===== src/rtl/decode_stage.sv =====
// RV32I decode stage with a two-entry skid buffer; optional M extension via RV32M_EN.
// Latency 1 cycle to id_*; 1 instr/cycle when id_ready is held. Backpressure: if_ready = !skid_valid (registered).
module decode_stage #(
    parameter int PC_W    = 32,
    parameter int ORDER_W = 64
) (
    input  logic               clk,
    input  logic               rst_n,
    input  logic               flush,
    input  logic               if_valid,
    output logic               if_ready,
    input  logic [31:0]        if_inst,
    input  logic [PC_W-1:0]    if_pc,
    output logic               id_valid,
    input  logic               id_ready,
    output logic [PC_W-1:0]    id_pc,
    output logic [4:0]         id_rd,
    output logic [4:0]         id_rs1,
    output logic [4:0]         id_rs2,
    output logic [31:0]        id_imm,
    output logic               id_regwrite,
    output logic               id_memwrite,
    output logic               id_memread,
    output logic               id_wb_src,
    output logic               id_alu_select,
    output logic               id_branch,
    output logic               id_jump,
    output logic [1:0]         id_ext,
    output logic               id_muldiv,
    output logic               id_illegal,
    output logic [ORDER_W-1:0] id_order
);

    localparam logic [6:0] OPC_LUI    = 7'b0110111;
    localparam logic [6:0] OPC_AUIPC  = 7'b0010111;
    localparam logic [6:0] OPC_JAL    = 7'b1101111;
    localparam logic [6:0] OPC_JALR   = 7'b1100111;
    localparam logic [6:0] OPC_BRANCH = 7'b1100011;
    localparam logic [6:0] OPC_LOAD   = 7'b0000011;
    localparam logic [6:0] OPC_STORE  = 7'b0100011;
    localparam logic [6:0] OPC_OPIMM  = 7'b0010011;
    localparam logic [6:0] OPC_OP     = 7'b0110011;

    typedef struct packed {
        logic [PC_W-1:0]    pc;
        logic [4:0]         rd;
        logic [4:0]         rs1;
        logic [4:0]         rs2;
        logic [31:0]        imm;
        logic               regwrite;
        logic               memwrite;
        logic               memread;
        logic               wb_src;
        logic               alu_select;
        logic               branch;
        logic               jump;
        logic [1:0]         ext;
        logic               muldiv;
        logic               illegal;
        logic [ORDER_W-1:0] order;
    } bundle_t;

    bundle_t            dec;
    bundle_t            main_q;
    bundle_t            skid_q;
    logic               main_vld;
    logic               skid_vld;
    logic [ORDER_W-1:0] order_cnt;
    logic               legal;
    logic               wr;
    logic               accept;
    logic               drain;

    wire [6:0] opcode = if_inst[6:0];
    wire [6:0] funct7 = if_inst[31:25];

    always_comb begin
        dec        = '0;
        legal      = 1'b1;
        wr         = 1'b0;
        dec.pc     = if_pc;
        dec.rd     = if_inst[11:7];
        dec.rs1    = if_inst[19:15];
        dec.rs2    = if_inst[24:20];
        dec.order  = order_cnt;
        case (opcode)
            OPC_LUI: begin
                wr = 1'b1; dec.ext = 2'b11;
                dec.imm = {if_inst[31:12], 12'b0};
            end
            OPC_AUIPC: begin
                wr = 1'b1; dec.ext = 2'b01;
                dec.imm = {if_inst[31:12], 12'b0};
            end
            OPC_JAL: begin
                wr = 1'b1; dec.ext = 2'b10; dec.jump = 1'b1;
                dec.imm = {{11{if_inst[31]}}, if_inst[31], if_inst[19:12], if_inst[20], if_inst[30:21], 1'b0};
            end
            OPC_JALR: begin
                wr = 1'b1; dec.ext = 2'b10; dec.jump = 1'b1;
                dec.imm = {{20{if_inst[31]}}, if_inst[31:20]};
            end
            OPC_BRANCH: begin
                dec.branch = 1'b1;
                dec.imm = {{19{if_inst[31]}}, if_inst[31], if_inst[7], if_inst[30:25], if_inst[11:8], 1'b0};
            end
            OPC_LOAD: begin
                wr = 1'b1; dec.memread = 1'b1; dec.wb_src = 1'b1;
                dec.imm = {{20{if_inst[31]}}, if_inst[31:20]};
            end
            OPC_STORE: begin
                dec.memwrite = 1'b1; dec.wb_src = 1'b1;
                dec.imm = {{20{if_inst[31]}}, if_inst[31:25], if_inst[11:7]};
            end
            OPC_OPIMM: begin
                wr = 1'b1;
                dec.imm = {{20{if_inst[31]}}, if_inst[31:20]};
            end
            OPC_OP: begin
                wr = 1'b1;
                if (funct7 == 7'b0000000 || funct7 == 7'b0100000) begin
                    legal = 1'b1;
`ifdef RV32M_EN
                end else if (funct7 == 7'b0000001) begin
                    legal = 1'b1;
                    dec.muldiv = 1'b1;
`endif
                end else begin
                    legal = 1'b0;
                end
            end
            default: legal = 1'b0;
        endcase
        dec.alu_select = !(opcode == OPC_OP || opcode == OPC_BRANCH);
        dec.illegal    = !legal;
        // Illegal encodings still flow down the pipe, but must not touch any state.
        dec.regwrite   = wr && legal && (dec.rd != 5'd0);
        dec.memwrite   = dec.memwrite && legal;
        dec.memread    = dec.memread && legal;
        dec.branch     = dec.branch && legal;
        dec.jump       = dec.jump && legal;
    end

    assign if_ready = !skid_vld;
    assign accept   = if_valid && if_ready && !flush;
    assign drain    = main_vld && id_ready;

    always_ff @(posedge clk or negedge rst_n) begin
        if (!rst_n) begin
            main_vld  <= 1'b0;
            skid_vld  <= 1'b0;
            main_q    <= '0;
            skid_q    <= '0;
            order_cnt <= '0;
        end else if (flush) begin
            main_vld <= 1'b0;
            skid_vld <= 1'b0;
        end else begin
            if (accept)
                order_cnt <= order_cnt + ORDER_W'(1);
            // skid_vld implies main_vld, and accept implies !skid_vld.
            if (!main_vld || drain) begin
                if (skid_vld) begin
                    main_q   <= skid_q;
                    main_vld <= 1'b1;
                    skid_vld <= 1'b0;
                end else begin
                    main_vld <= accept;
                    if (accept)
                        main_q <= dec;
                end
            end else if (accept) begin
                skid_q   <= dec;
                skid_vld <= 1'b1;
            end
        end
    end

    assign id_valid      = main_vld;
    assign id_pc         = main_q.pc;
    assign id_rd         = main_q.rd;
    assign id_rs1        = main_q.rs1;
    assign id_rs2        = main_q.rs2;
    assign id_imm        = main_q.imm;
    assign id_regwrite   = main_q.regwrite;
    assign id_memwrite   = main_q.memwrite;
    assign id_memread    = main_q.memread;
    assign id_wb_src     = main_q.wb_src;
    assign id_alu_select = main_q.alu_select;
    assign id_branch     = main_q.branch;
    assign id_jump       = main_q.jump;
    assign id_ext        = main_q.ext;
    assign id_muldiv     = main_q.muldiv;
    assign id_illegal    = main_q.illegal;
    assign id_order      = main_q.order;

endmodule

===== config.mk =====
export PLATFORM = asap7
export DESIGN_NAME = decode_stage
export DESIGN_NICKNAME = d
export VERILOG_FILES = /design/src/rtl/decode_stage.sv
export SDC_FILE = /design/constraint.sdc
export NUM_CORES = 1
export LEC_CHECK = 0
export ABC_AREA = 0
export BUFFER_PORTS_ARGS = -buffer_cell BUFx2_ASAP7_75t_R
export CAP_MARGIN = 20
export CORE_MARGIN = 1.2
export CORE_UTILIZATION = 54
export CORNER = TC
export DETAILED_ROUTE_END_ITERATION = 16
export PLACE_DENSITY = 0.82
export SLEW_MARGIN = 20
export SYNTH_ARGS = -nofsm -noshare
export SYNTH_HDL_FRONTEND = slang
export SYNTH_SLANG_ARGS = --single-unit

===== constraint.sdc =====
# times in ps, capacitances in fF
create_clock -name clk -period 300 [get_ports clk]
set_input_delay 60 -clock clk [delete_from_list [all_inputs] [get_ports clk]]
set_output_delay 60 -clock clk [all_outputs]
set_load 10 [all_outputs]

==> run_results.csv, run 1 <==
group,metric,value,unit
die,rows,81,
synth,ys_seq_area_frac,0.534,
timing,tightest_slew,194,ps
detailed_routing,drt-initial-drc-count,504,
synth,syn_inst,1714,
setup_path,cp_slowest_cell,"DFFASRHQNx1",
clocking,cts_buffer_depth,3,
die,dieArea,601,um2
clocking,cts_root_buf,"BUFx8",
clocking,clock_latency,95,ps
global_routing,grt_max_degree,83,
synth,synth_comb_area_leader,"compound AO/OA/AOI/OAI gates",
placement,place_congestion,0.592,
global_routing,first_global_vias,17800,
detailed_routing,ant_nets,0,
die,io_pins,225,
power,p_per_area,12800,mW/mm2
timing,fin_ws,-26.9,ps
setup_path,path_buf_inv,0,
setup_path,worst_setup_path_end_kind,"flip-flop",
synth,syn_area,264,um2
finish,num-fill-cells,2165,
setup_path,crit_family,"simple AND/OR/NAND/NOR gates",
clocking,clk_pin_slew,18,ps
timing,fin_skew,11.3,ps
global_routing,grt_pass1_wl,9420,um
timing,setup_violations,74,
timing,setup_tns,-924,ps
setup_path,start_kind,"flip-flop",
setup_path,worst_path_largest_cell_delay,63,ps
timing,finalWorstPathRequiredPeriod,327,ps
die,start_util,0.548,
detailed_routing,routedWlPerCell,2.26,um
power,p_total,4.22,mW
die,coreArea,482,um2
clocking,cts_buffers,21,
setup_path,cp_common_cell,"OR4x1",
timing,max_freq,3060,MHz
finish,nNetsFinal,2528,
detailed_routing,dr_total_vias,19500,
finish,syn2layout_area_growth,24.2,%
setup_path,cp_max_fo,5,
timing,slew_violations,0,
synth,synth_xor_area_frac,0.0380,
detailed_routing,drc,0,
worst_hold_path,hold_path_class,"input port to flip-flop",
synth,synth_compound_area_frac,0.193,
finish,finalInstanceArea,328,um2
setup_path,worstPathRequired,372,ps
timing,period_share,1.09,
global_routing,overflow,0,
detailed_routing,drt_wl_total,5960,um
setup_path,cp_cell_sequence,"OR4x2 -> OR5x1 -> OR4x1 -> OR4x1 -> XNOR2x2",
synth,yosys.area_share.simple,0.165,
finish,drive_gt1_frac,0.342,
synth,synth_cell_type_count,34,
setup_path,crit_arrival,399,ps
detailed_routing,vias_per_cell,7.38,
clocking,h-tree-depth,1,
placement,io_buffer_count,223,
setup_path,critical_path_class,"flip-flop to flip-flop",
synth,syn_area_per_cell,0.154,um2
synth,synthAdderAreaFrac,0,
job,maxCapViolCount,0,
synth,synth_warnings,1,
power,p_leak,239,nW
power,max-vdd-ir-drop,0.0150,V
detailed_routing,wl_m2,2000,um
timing,hold_viol,0,
finish,antenna_cells,0,
detailed_routing,drt-pass1-iter-count,4,
status,violations,"setup timing",
synth,ys_ff_latch,372,
timing,slew_headroom,0.392,
placement,placed_area,311,um2
die,die_h,24.5,um
clocking,cts_tree,"built",
timing,rsz0062_at_grt,"yes",
detailed_routing,wl_m3,2980,um
clocking,numClockSinks,372,
status,status,"complete, but fails checks",
placement,hpwl,4240,um
finish,utilization,0.681,
die,die_w,24.5,um
detailed_routing,m4_length,814,um
global_routing,grt_util_all_layers,0.116,
## logic make-up after synthesis
group,count (synthesis)
buf+inv,345
compound gates,458
simple gates,475
flops,372
other cells,2
xor+xnor,62
## layout by cell type, fill, tap and decap left out, types with 5 or more instances in the layout
cell type / n
AOI22x1: 21
BUFx8: 5
DFFASRHQNx1: 372
OR4x1: 43
OR4x2: 6
OA21x2: 81
AND2x2: 14
AND3x1: 29
AOI221x1: 19
OR2x2: 22
OAI21x1: 6
BUFx16f: 21
AOI21x1: 64
NOR2x1: 69
AO21x1: 132
NAND2x2: 19
INVx1: 231
OA211x2: 126
BUFx6f: 41
TIEHIx1: 372
NAND2x1: 184
OR5x1: 23
XNOR2x1: 6
BUFx2: 282
OR3x1: 40
XNOR2x2: 56
BUFx3: 131
NOR2x2: 7
AND4x1: 5
## Yosys cell counts (all sizes together)
cell | number | share of area
OA211 | 126 | 0.056
AOI21 | 64 | 0.028
AOI221 | 19 | 0.015
OR2 | 25 | 0.0084
AND4 | 5 | 0.0019
INV | 232 | 0.038
XNOR2 | 62 | 0.038
AO22 | 4 | 0.0020
TIEHI | 1 | 0.00017
NOR2 | 76 | 0.025
AO32 | 1 | 0.00044
AO21 | 132 | 0.044
DFFASRHQN | 372 | 0.53
OR5 | 24 | 0.011
BUF | 113 | 0.031
TIELO | 1 | 0.00017
AND3 | 29 | 0.0096
OA21 | 81 | 0.031
OR3 | 42 | 0.014
AOI22 | 21 | 0.012
OA31 | 2 | 0.0017
OR4 | 49 | 0.019
OA22 | 1 | 0.00055
AND2 | 14 | 0.0046
NOR3 | 4 | 0.0024
OAI22 | 1 | 0.00055
NAND2 | 203 | 0.067
AND5 | 4 | 0.0018
OAI21 | 6 | 0.0026
## worst min-delay path, cell delays in order
cell     delay [ps]
BUFx2            19
NAND2x1          18
AOI22x1          13
## registers in the layout, indices dropped and copies added, names as in the netlist
name           cells
order_cnt         64
id_jump            1
id_pc             32
id_alu_select      1
id_memread         1
skid_vld           1
id_order          64
id_wb_src          1
id_rd              5
id_memwrite        1
id_valid           1
id_regwrite        1
id_imm            32
id_rs1             5
id_rs2             5
id_illegal         1
id_branch          1
skid_q           153
id_ext             2
## worst paths after layout
path,start,end,slack [ps],depth (start not counted)
setup / recovery,order_cnt[4],order_cnt[21],-27,5
hold / removal,if_inst[28],skid_q[103],3,3
hold reg to reg,skid_q[72],skid_q[72],55,1
max in group asynchronous,rst_n,skid_q[21],153,4
min in group asynchronous,rst_n,id_pc[2],6,3
setup reg to reg,order_cnt[4],order_cnt[21],-27,5
## what timing repair did
item,4_1_cts,5_1_grt
cloned,2,1
hold buffers,57,0
endpoints found under the hold margin,133,0
gates resized for setup,8,28
pin swaps,37,44
setup endpoints to repair,41,183
setup buffers,14,19
## final cells by class
class | count | area, um2 | area share
clock buffer | 28 | 7.17 | 0.0219
clock inverter | 10 | 1.15 | 0.00351
inverter | 232 | 10.2 | 0.0311
multi-input combinational | 996 | 107 | 0.325
sequential | 372 | 141 | 0.430
tap | 162 | 4.72 | 0.0144
tie | 373 | 16.3 | 0.0497
timing repair buffer | 463 | 41.0 | 0.125
## metal layers
metal  global-route usage  vias to the layer above  part of all wire
M7                      0                        -                 0
M6                      0                        0           0.00017
M5                 0.0223                        2             0.028
M4                 0.0270                      153              0.14
M3                  0.234                     1662              0.50
M2                  0.287                    10800              0.34
M1                      -                     6838                 -
## metrics by stage
| stage | hold slack [ps] | worst slack [ps] | instances |
|---|---|---|---|
| 2_1_floorplan | 38.8 | -52.8 | 2085 |
| 3_3_place_gp | 54.8 | -26.5 | 2507 |
| 3_5_place_dp | 55.3 | -28.0 | 2507 |
| 4_1_cts | 0.0466 | -27.9 | 2618 |
| 5_1_grt | 0.393 | -27.6 | 2636 |
| 6_report | 3.31 | -26.9 | 2636 |
## power breakdown
part           internal, mW  switching [mW]  leakage [nW]
sequential             1.63           0.205          66.1
combinational         0.509           0.829           161
clock                 0.515           0.523          12.2
total                  2.66            1.56           239
No activity file was read; power rests on OpenSTA's default activity.
==> run 2: changes to the inputs <==
--- a/config.mk
+++ b/config.mk
@@ -13,6 +13,7 @@
 export CORNER = TC
 export DETAILED_ROUTE_END_ITERATION = 16
 export PLACE_DENSITY = 0.82
+export SKIP_CTS_REPAIR_TIMING = 1
 export SLEW_MARGIN = 20
 export SYNTH_ARGS = -nofsm -noshare
 export SYNTH_HDL_FRONTEND = slang
==> constraint.sdc (replaced) <==
# times in ps, capacitances in fF
create_clock -name clk -period 300 [get_ports clk]
set_input_delay 75 -clock clk [delete_from_list [all_inputs] [get_ports clk]]
set_output_delay 75 -clock clk [all_outputs]
set_load 10 [all_outputs]
==> run_results.csv, run 2 (synthesis results as in run 1) <==
group,metric,value,unit
timing,period_share,1.10,
timing,max_freq,3020,MHz
placement,place_ws,-42.5,ps
die,start_util,0.548,
setup_path,path_buf_inv,1,
timing,slew_violations,0,
detailed_routing,drt_wl_total,6210,um
timing,hold_viol,0,
finish,utilization,0.690,
setup_path,cp_cell_sequence,"OR4x2 -> OR4x1 -> OR5x1 -> BUFx6f -> OR5x1 -> XNOR2x2",
finish,layout_common_cells,"DFFASRHQNx1 (372), TIEHIx1 (372), INVx1 (230)",
clocking,clock_latency,98,ps
timing,fin_ws,-31.0,ps
timing,fin_skew,11.9,ps
setup_path,critical_path_class,"flip-flop to flip-flop",
placement,place_congestion,0.572,
power,max-vdd-ir-drop,0.0128,V
detailed_routing,drc,0,
finish,regMostFlops,"skid_q",
setup_path,cp_slowest_cell,"DFFASRHQNx1",
timing,tightest_slew,228,ps
global_routing,grt_util_all_layers,0.114,
die,coreArea,482,um2
clocking,cts_tree,"built",
global_routing,grt_pass1_wl,9220,um
power,p_switching,1.56,mW
die,die_w,24.5,um
finish,drive_gt1_frac,0.345,
die,rows,81,
setup_path,worstPathRequired,378,ps
power,power_frac_seq,0.432,
clocking,numClockSinks,372,
power,p_per_area,12800,mW/mm2
die,io_pins,225,
detailed_routing,drt-initial-drc-count,455,
power,p_leak,251,nW
detailed_routing,vias_per_cell,7.43,
detailed_routing,drt-pass1-iter-count,4,
global_routing,overflow,0,
finish,nNetsFinal,2514,
timing,finalWorstPathRequiredPeriod,331,ps
timing,setup_violations,205,
die,dieArea,601,um2
setup_path,cp_common_cell,"OR5x1",
finish,syn2layout_area_growth,25.9,%
worst_hold_path,hold_path_class,"input port to asynchronous set/reset pin",
timing,slew_headroom,0.287,
status,status,"complete, but fails checks",
finish,antenna_cells,0,
global_routing,grt_max_degree,75,
power,combPwrFrac,0.319,
detailed_routing,ant_nets,0,
finish,seq_area,141,um2
timing,finalHoldWorstSlack,0.947,ps
power,swShare,0.366,
clocking,h-tree-depth,1,
clocking,cts_root_buf,"BUFx8",
job,maxCapViolCount,0,
clocking,cts_buffers,21,
finish,multi_input_area,108,um2
timing,rsz0062_at_grt,"yes",
placement,hpwl,4290,um
die,die_h,24.5,um
power,cellInternalPower,2.70,mW
clocking,clk_pin_slew,18,ps
global_routing,first_global_vias,17300,
finish,num-fill-cells,2125,
setup_path,worst_path_largest_cell_delay,62,ps
setup_path,crit_family,"simple AND/OR/NAND/NOR gates",
power,p_clk_frac,0.249,
setup_path,start_kind,"flip-flop",
placement,io_buffer_count,223,
finish,largest_reg_flops,153,
setup_path,cp_max_fo,5,
clocking,cts_buffer_depth,3,
setup_path,worst_setup_path_end_kind,"flip-flop",
detailed_routing,routedWlPerCell,2.37,um
detailed_routing,dr_total_vias,19500,
status,violations,"setup timing",
setup_path,crit_arrival,409,ps
run 2: cell count changes in the layout (fill, tap and decap cells not counted), moves of 2 or more:
cell and delta:
BUFx2 -64, NAND2x2 +17, NAND2x1 -17, BUFx3 +10, BUFx12f +11, BUFx4 +2
INVx3 -2, BUFx4f +2, NOR2x2 -2, NOR2x1 +2, BUFx8 +3, BUFx6f +24
BUFx16f -2
run 2: path summary, 6_finish.rpt:
check	slack, ps	cells past startpoint	startpoint	end
setup / recovery	-31	6	order_cnt[3]	order_cnt[38]
setup reg to reg	-31	6	order_cnt[3]	order_cnt[38]
hold / removal	0.9	2	rst_n	id_pc[3]
min in group clk	4	2	if_pc[28]	skid_q[150]
hold reg to reg	56	1	skid_q[64]	skid_q[64]
max in group asynchronous	149	3	rst_n	skid_q[122]
run 2: metrics by stage:
step | power, mW | std cells | TNS (ps) | instance area [um2]
3_5_place_dp | 3.18 | 2537 | -1702 | 314
2_1_floorplan | 2.86 | 2085 | -7113 | 286
6_report | 4.26 | 2621 | -2932 | 333
4_1_cts | 4.22 | 2574 | -1367 | 323
3_3_place_gp | 3.15 | 2537 | -1218 | 314
5_1_grt | 4.37 | 2621 | -4047 | 333
run 2: cell type report:
cell class	count	share of cell area
clock buffer	30	0.0230
timing repair buffer	449	0.133
clock inverter	7	0.00263
sequential	372	0.424
tie	373	0.0491
tap	162	0.0142
inverter	232	0.0307
multi-input combinational	996	0.324
run 2: power groups by stage:
stage          sequential [mW]  combinational, mW  clock (mW)
2_1_floorplan             1.85               1.00           0
3_5_place_dp              1.86               1.31           0
3_3_place_gp              1.85               1.30           0
6_report                  1.84               1.36        1.06
4_1_cts                   1.83               1.32        1.06
5_1_grt                   1.85               1.41        1.11
run 2: metal layers:
layer / part of all wire / up-vias / GRT usage / wire length, um
M1: - / 6806 / - / -
M2: 0.34 / 10800 / 0.286 / 2080
M3: 0.49 / 1720 / 0.229 / 3060
M4: 0.15 / 164 / 0.0242 / 902
M5: 0.026 / 2 / 0.0189 / 163
M6: 0.00032 / 0 / 0 / 2
M7: 0 / - / 0 / 0
